===== src/rtl/branch_resolve_unit.sv =====
// EX-stage branch resolution: computes the real outcome/target of jal, jalr and B-type
// instructions, detects mispredicts and issues a registered PC redirect plus pipeline flushes.
module branch_resolve_unit #(
    parameter int XLEN  = 32,
    parameter int CNT_W = 32
) (
    input  logic             clk,
    input  logic             rst,
    input  logic             ex_valid,
    input  logic [6:0]       ex_opcode,
    input  logic [2:0]       ex_funct3,
    input  logic [XLEN-1:0]  ex_pc,
    input  logic [XLEN-1:0]  ex_imm,
    input  logic [XLEN-1:0]  ex_rs1,
    input  logic [XLEN-1:0]  ex_rs2,
    input  logic             ex_pred_taken,
    input  logic [XLEN-1:0]  ex_pred_pc,
    input  logic             redirect_ready,
    output logic             redirect_valid,
    output logic [XLEN-1:0]  redirect_pc,
    output logic             flush_if_id,
    output logic             flush_id_ex,
    output logic             misalign_err,
    output logic [CNT_W-1:0] br_cnt,
    output logic [CNT_W-1:0] miss_cnt
);

    localparam logic [6:0] OP_JAL    = 7'b1101111;
    localparam logic [6:0] OP_JALR   = 7'b1100111;
    localparam logic [6:0] OP_BRANCH = 7'b1100011;

    localparam logic [0:0] ST_IDLE  = 1'b0;
    localparam logic [0:0] ST_REDIR = 1'b1;

    localparam logic [XLEN-1:0]  PC_STEP = {{(XLEN-3){1'b0}}, 3'd4};
    localparam logic [CNT_W-1:0] CNT_MAX = {CNT_W{1'b1}};
    localparam logic [CNT_W-1:0] CNT_ONE = {{(CNT_W-1){1'b0}}, 1'b1};

    logic [0:0]       state_q, state_d;
    logic [XLEN-1:0]  redirect_pc_q, redirect_pc_d;
    logic             misalign_q, misalign_d;
    logic [CNT_W-1:0] br_cnt_q, br_cnt_d;
    logic [CNT_W-1:0] miss_cnt_q, miss_cnt_d;

    logic             is_cf_s;
    logic             taken_s;
    logic [XLEN-1:0]  target_s;
    logic [XLEN-1:0]  next_pc_s;
    logic             accept_s;
    logic             mispredict_s;

    // Resolve actual direction and target of the EX instruction
    always_comb begin
        is_cf_s  = 1'b0;
        taken_s  = 1'b0;
        target_s = ex_pc + ex_imm;
        case (ex_opcode)
            OP_JAL: begin
                is_cf_s = 1'b1;
                taken_s = 1'b1;
            end
            OP_JALR: begin
                is_cf_s  = 1'b1;
                taken_s  = 1'b1;
                target_s = (ex_rs1 + ex_imm) & ~{{(XLEN-1){1'b0}}, 1'b1};
            end
            OP_BRANCH: begin
                is_cf_s = 1'b1;
                case (ex_funct3)
                    3'b000:  taken_s = (ex_rs1 == ex_rs2);
                    3'b001:  taken_s = (ex_rs1 != ex_rs2);
                    3'b100:  taken_s = ($signed(ex_rs1) <  $signed(ex_rs2));
                    3'b101:  taken_s = ($signed(ex_rs1) >= $signed(ex_rs2));
                    3'b110:  taken_s = (ex_rs1 <  ex_rs2);
                    3'b111:  taken_s = (ex_rs1 >= ex_rs2);
                    default: taken_s = 1'b0;
                endcase
            end
            default: begin
                is_cf_s = 1'b0;
                taken_s = 1'b0;
            end
        endcase
        next_pc_s = taken_s ? target_s : (ex_pc + PC_STEP);
    end

    // Wrong-path instructions arriving while a redirect is pending are never accepted
    assign accept_s     = ex_valid && (state_q == ST_IDLE);
    assign mispredict_s = accept_s &&
                          ((taken_s != ex_pred_taken) || (taken_s && (target_s != ex_pred_pc)));

    // Next-state: redirect FSM, misalign pulse and saturating counters
    always_comb begin
        state_d       = state_q;
        redirect_pc_d = redirect_pc_q;
        misalign_d    = accept_s && taken_s && target_s[1];
        br_cnt_d      = br_cnt_q;
        miss_cnt_d    = miss_cnt_q;
        case (state_q)
            ST_IDLE: begin
                if (mispredict_s) begin
                    state_d       = ST_REDIR;
                    redirect_pc_d = next_pc_s;
                end else begin
                    state_d = ST_IDLE;
                end
            end
            ST_REDIR: begin
                if (redirect_ready) begin
                    state_d = ST_IDLE;
                end else begin
                    state_d = ST_REDIR;
                end
            end
            default: state_d = ST_IDLE;
        endcase
        if (accept_s && is_cf_s && (br_cnt_q != CNT_MAX)) begin
            br_cnt_d = br_cnt_q + CNT_ONE;
        end else begin
            br_cnt_d = br_cnt_q;
        end
        if (mispredict_s && (miss_cnt_q != CNT_MAX)) begin
            miss_cnt_d = miss_cnt_q + CNT_ONE;
        end else begin
            miss_cnt_d = miss_cnt_q;
        end
    end

    // State registers with synchronous reset
    always_ff @(posedge clk) begin
        if (rst) begin
            state_q       <= ST_IDLE;
            redirect_pc_q <= {XLEN{1'b0}};
            misalign_q    <= 1'b0;
            br_cnt_q      <= {CNT_W{1'b0}};
            miss_cnt_q    <= {CNT_W{1'b0}};
        end else begin
            state_q       <= state_d;
            redirect_pc_q <= redirect_pc_d;
            misalign_q    <= misalign_d;
            br_cnt_q      <= br_cnt_d;
            miss_cnt_q    <= miss_cnt_d;
        end
    end

    assign redirect_valid = (state_q == ST_REDIR);
    assign flush_if_id    = (state_q == ST_REDIR);
    assign flush_id_ex    = (state_q == ST_REDIR);
    assign redirect_pc    = redirect_pc_q;
    assign misalign_err   = misalign_q;
    assign br_cnt         = br_cnt_q;
    assign miss_cnt       = miss_cnt_q;

endmodule


===== config.mk =====
export PLATFORM = ihp-sg13g2
export DESIGN_NAME = branch_resolve_unit
export DESIGN_NICKNAME = d
export VERILOG_FILES = /design/src/rtl/branch_resolve_unit.sv
export SDC_FILE = /design/constraint.sdc
export NUM_CORES = 1
export LEC_CHECK = 0
export BUFFER_PORTS_ARGS = -buffer_cell sg13g2_buf_2
export CAP_MARGIN = 20
export CORE_MARGIN = 22
export CORE_UTILIZATION = 35
export CTS_CLUSTER_DIAMETER = 80
export DETAILED_ROUTE_END_ITERATION = 12
export PLACE_DENSITY = 0.64
export SYNTH_ARGS = -nofsm -noshare
export SYNTH_HDL_FRONTEND = slang
export SYNTH_SLANG_ARGS = --single-unit

===== constraint.sdc =====
create_clock -name clk -period 3.3 [get_ports clk]
set_clock_uncertainty 0.15 [all_clocks]
set_input_delay 0.33 -clock clk [delete_from_list [all_inputs] [get_ports clk]]
set_output_delay 0.33 -clock clk [all_outputs]
set_load 0.01 [all_outputs]

Yosys cells after proc, flatten, opt, wreduce, memory -nomap -nowiden
Index checks and enable logic that the tools add are counted.
Widths: inputs -> output; s select.
{"block": "totals", "register_bits": 98, "elab_cells": 50, "out_inout_bits": 100}
{"block": "classes", "n_mux": 8, "n_bitwise": 1, "eq_ne": 14, "add_sub_neg": 5, "reduce_logical": 13, "magnitude_cmp": 4}
{"cell": "$add 32x1->32 const B", "count": 2}
{"cell": "$add 32x32->32", "count": 2}
{"cell": "$ge 32x32->1", "count": 2}
{"cell": "$lt 32x32->1", "count": 2}
{"cell": "$mux 32", "count": 2}
{"cell": "$ne 32x32->1", "count": 2}
{"cell": "$ne 32x32->1 const B", "count": 2}
{"cell": "$add 32x3->32 const B", "count": 1}
{"cell": "$eq 32x32->1", "count": 1}
{"cell": "$eq 7x7->1 const B", "count": 3}
{"cell": "$eq 3x3->1 const B", "count": 4}
{"cell": "$logic_and 1x1->1", "count": 8}
{"cell": "$pmux 1 s6", "count": 1}
{"cell": "$pmux 1 s2", "count": 2}
{"cell": "$eq 3x1->1 const B", "count": 1}
{"cell": "$logic_not 3->1", "count": 1}
{"cell": "$mux 1", "count": 3}
{"cell": "$reduce_or 3->1", "count": 1}
{"cell": "$reduce_and 2->1", "count": 1}
{"cell": "$reduce_or 2->1", "count": 1}
{"cell": "$logic_or 1x1->1", "count": 1}
{"cell": "$ne 1x1->1", "count": 1}
{"cell": "$not 1->1", "count": 1}

Longest topological paths before layout
{"block": "depth", "depth_word": 8, "mapped_depth": 24, "ltp_nobuf": 14}

Worst setup path before layout
Ideal clock, no wire load.
{"block": "synth_path", "path_kind": "input -> register", "start": "input ex_rs1[4]", "end": "register redirect_pc_q[18] (netlist: redirect_pc[18])", "arrival_ps": 2902, "slack_ps": 126, "cell_stages": 22, "setup_ps": 122, "path_cell_list": "buf_8 a21o_2 a221oi_1 buf_2 or3_2 buf_4 nand4_1 buf_4 a221oi_1 buf_4 mux2_2 or3_1 a221oi_1 a21o_1 and4_1 and4_1 and4_2 buf_16 nand2b_2 buf_16 buf_16 mux2_1"}
{"block": "synth_between", "elab_chain_cells": 7}
{"element": "start, declared", "line_no": "14", "rtl": "input logic [XLEN-1:0] ex_rs1,"}
{"element": "$add 32x32->32, or another cell as far along", "line_no": "65", "rtl": "target_s = (ex_rs1 + ex_imm) & ~{{(XLEN-1){1'b0}}, 1'b1};"}
{"element": "$mux 32 or $pmux 1 s6 (tied branches)", "line_no": "57, 69"}
{"element": "$ne 32x32->1 or $pmux 1 s2 (tied branches)", "line_no": "90, 57"}
{"element": "$logic_and 1x1->1 or $ne 1x1->1 (tied branches)", "line_no": "90", "rtl": "((taken_s != ex_pred_taken) || (taken_s && (target_s != ex_pred_pc)));"}
{"element": "$logic_or 1x1->1", "line_no": "90"}
{"element": "$logic_and 1x1->1", "line_no": "89", "rtl": "assign mispredict_s = accept_s &&"}
{"element": "$reduce_and 2->1 (no line)"}
{"element": "end signal, assigned", "line_no": "133", "rtl": "redirect_pc_q <= {XLEN{1'b0}};"}
{"element": "end signal, assigned", "line_no": "139", "rtl": "redirect_pc_q <= redirect_pc_d;"}
{"element": "end, declared", "line_no": "40", "rtl": "logic [XLEN-1:0] redirect_pc_q, redirect_pc_d;"}
Several ways; a longest one is shown, not always the timed one.
A chain may end at the register's enable or synchronous reset.

Worst setup path after layout
{"block": "layout_path", "start": "input ex_imm[4]", "end": "register redirect_pc_q[24] (netlist: redirect_pc[24])"}
{"block": "layout_between", "elab_chain_cells": 7}
{"element": "start, declared", "line_no": "13", "rtl": "input logic [XLEN-1:0] ex_imm,"}
{"element": "$add 32x32->32 (on tied branches)", "line_no": "56, 65"}
{"element": "$mux 32 (*)", "line_no": "57", "rtl": "case (ex_opcode)"}
{"element": "$ne 32x32->1", "line_no": "90"}
{"element": "$logic_and 1x1->1", "line_no": "90"}
{"element": "$logic_or 1x1->1", "line_no": "90"}
{"element": "$logic_and 1x1->1", "line_no": "89"}
{"element": "$reduce_and 2->1 (no line)"}
Every way passes the cells marked *; elsewhere a longest branch is shown, timed or not.

==> metrics.md <==
| Metric | Value |
|---|---|
| # setup viols final | 0 |
| Max-fanout violation count | 1 |
| Placed wire-length estimate | 73900 µm |
| Final WL | 84700 µm |
| Setup_tns | 0 ns |
| Critical path type | in -> reg |
| Switching Power | 1.15 mW |
| Critical Path RT | 3.23 ns |
| Failing checks | fanout limit |
| TritonCTS Buffers | 17 |
| Leakage | 3060 nW |
| Final worst-path cycle share | 0.978 |
| Largest family of logic cells by synthesized area | simple AND/OR/NAND/NOR gates |
| Simple-Gate Fraction of Synth Area | 0.370 |
| Max incr delay on CP | 0.26 ns |
| DRT iter0 DRCs | 1330 |
| Deepest clock path buffer count | 2 |
| Tapcell count | 0 |
| Clk pwr share | 0.275 |
| Area grow syn2layout | 14.3% |
| GPL Wtd Cong | 0.578 |
| # DRC | 0 |
| Min Hold Slack | 0.156 ns |
| Endpoints failing hold | 0 |
| Die width | 326 µm |
| CP top delay family | simple AND/OR/NAND/NOR gates |
| Pint | 2.95 mW |
| Crit-path max FO | 6 |
| Design Power | 4.10 mW |
| DRT antenna net count | 0 |
| Vias post-DR | 17731 |
| Drt wl/cell | 30.2 µm |
| Register area share after synthesis | 0.172 |
| Fin crit period | 3.23 ns |
| Syn. warnings | 1 |
| DR pass1 iterations | 5 |
| Initial Util | 0.353 |
| Clock Pin Slew Worst Setup and Hold Paths | 0.03 ns |
| Crit path capture type | register |
| Library cells used by synthesis | 47 |
| Most Frequent Cell on Critical Path | buf_1 |
| Antenna violations before repair | 0 |
| Final net count | 2970 |
| Worst Path Buf+Inv | 13 |
| Max rail drop VDD | 0.00187 V |
| Mean Syn Cell Area | 12.3 µm² |
| FP Rows | 74 |
| Die ar. | 0.106 mm² |
| Xor/xnor share of the synthesized area | 0.109 |
| Max_cap viols | 0 |
| Net Sw Frac | 0.280 |
| Slew headroom | 0.852 |
| Most frequent cells in the layout | buf_1 (349), buf_2 (333), nor2_1 (247) |
| Vias in the first global route | 16956 |
| Critical path arrival | 3.16 ns |
| Slowest cell on the critical path | and4_2 |
| TritonCTS sink count | 98 |
| Post-synthesis mux area share | 0.0567 |
| Port buffer count | 274 |
| Share of layout cells above drive strength 1 | 0.163 |
| Status | finished, violations left |
| First-pass GRT wire length | 123000 µm |
| Comb power frac | 0.323 |
| Most common cell after layout, fill and taps aside | buf_1 |
| Core Area | 0.0788 mm² |
| Yosys reg bits | 98 |
| # fillers | 5196 |
| Power per Cell Area | 129 mW/mm² |
| Cell Area, Synth | 0.0279 mm² |
| Worst-margin pin slew | 0.370 ns |
| Diode count | 0 |
| Num ports | 275 |
| Achievable Freq | 310 MHz |
| Final slew viol count | 0 |
| Die height | 326 µm |
| Sequential cell fraction of total power | 0.402 |
| Worst Hold Class | reg -> reg |
| H-tree Lvls | 4 |
| Largest net degree at the start of global routing | 17 |
| R2R Setup Slk | 0.26 ns |
| Startpoint types | primary input |
| Clock latency on the worst-skew pair | 0.22 ns |
| Clock root buffer | buf_16 |
| GRT Residual Overflow | 0 |
| Compound-Gate Fraction of Synth Area | 0.140 |
| Via density | 6.32 |
| GRT Total Usage | 0.100 |
| Post-Syn Instances | 2274 |
| CTS tree | done |
| RSZ-0062 raised after global routing | yes |
state kept, by name (all words and copies together), names as in the netlist:
signal / cells
redirect_pc: 32
flush_id_ex: 1
miss_cnt: 32
misalign_err: 1
br_cnt: 32
final timing paths:
check / cells after the start / start / to
max: 26 / ex_imm[4] / redirect_pc[24]$_SDFFE_PP0P_
min: 2 / redirect_pc[22]$_SDFFE_PP0P_ / redirect_pc[22]$_SDFFE_PP0P_
max reg2reg: 15 / miss_cnt[1]$_SDFFE_PP0P_ / miss_cnt[5]$_SDFFE_PP0P_
min reg2reg: 2 / redirect_pc[22]$_SDFFE_PP0P_ / redirect_pc[22]$_SDFFE_PP0P_
per-layer routing:
| layer | up-vias | track usage | routed length [µm] | share of wire |
|---|---|---|---|---|
| Metal5 | - | 0 | 84 | 0.00099 |
| Metal4 | 10 | 0.00629 | 5850 | 0.069 |
| Metal3 | 796 | 0.159 | 37800 | 0.45 |
| Metal2 | 8145 | 0.244 | 41000 | 0.48 |
| Metal1 | 8780 | - | - | - |
cells by family after synthesis:
family	Yosys count
AOI/OAI and AO/OA	377
xor gates and xnor gates	209
buffers and inverters	390
DFF	98
muxes	86
other	1
and+or+nand+nor	1113
timing repair:
item | in CTS | in global routing
setup endpoints to repair | 0 | 61
hold buffers | 0 | 0
gates resized for setup | 0 | 30
setup buffers | 0 | 29
synth_stat cells, drive strengths merged:
cell | number | area, µm²
nor3 | 88 | 856
inv | 90 | 497
nand3 | 91 | 826
and2 | 56 | 508
a221oi | 48 | 697
buf | 299 | 3700
a21o | 34 | 435
dfrbpq | 98 | 4800
dlygate4sd2 | 1 | 14.5
xnor2 | 137 | 1990
a21oi | 118 | 1100
nand4 | 63 | 686
nor2 | 261 | 1950
nand2 | 181 | 1320
tiehi | 1 | 7.26
xor2 | 72 | 1050
nand2b | 57 | 533
and3 | 25 | 318
and4 | 36 | 532
or2 | 33 | 301
a22oi | 36 | 391
or4 | 16 | 236
or3 | 20 | 258
o21ai | 141 | 1280
mux2 | 86 | 1580
nor4 | 77 | 947
nand3b | 18 | 229
nor2b | 91 | 826
per-stage QoR:
step / std cells / cell area, µm² / util / setup slack, ns
after floorplan: 2371 / 28600 / - / 0.126
after global placement: 2746 / 30600 / 0.388 / -0.0876
after detailed placement: 2747 / 30600 / 0.388 / -0.183
after CTS: 2778 / 31400 / 0.399 / 0.0530
after global routing: 2807 / 31800 / 0.404 / -0.0914
final: 2807 / 31800 / 0.404 / 0.0729
final cells by class:
class | count | area [µm²] | share of cell area
clock inverter | 14 | 76.2 | 0.00239
multi-input combinational | 1785 | 19000 | 0.596
inverter | 90 | 497 | 0.0156
sequential | 98 | 4800 | 0.151
timing repair buffer | 705 | 6010 | 0.189
tie | 98 | 711 | 0.0223
clock buffer | 17 | 771 | 0.0242
worst reg2reg max path, stage by stage, from the launching register on:
cell and delay, ns:
dfrbpq_1 0.24, and4_1 0.22, and4_1 0.22, nand4_1 0.21, nor2_2 0.14, and4_1 0.20
and2_1 0.14, and4_1 0.22, and3_2 0.17, and3_2 0.17, nand4_1 0.17, nor2_2 0.15
buf_2 0.14, buf_1 0.15, nor4_1 0.09, mux2_1 0.14
power groups by stage:
stage                     Combinational (mW)  Sequential (mW)  Clock (mW)
after detailed placement                1.27             1.66           0
after global routing                    1.43             1.65        1.19
after global placement                  1.24             1.66           0
after CTS                               1.27             1.65        1.15
final                                   1.32             1.65        1.13
after floorplan                        0.916             1.66           0
Power figures use the tool's default switching activity.
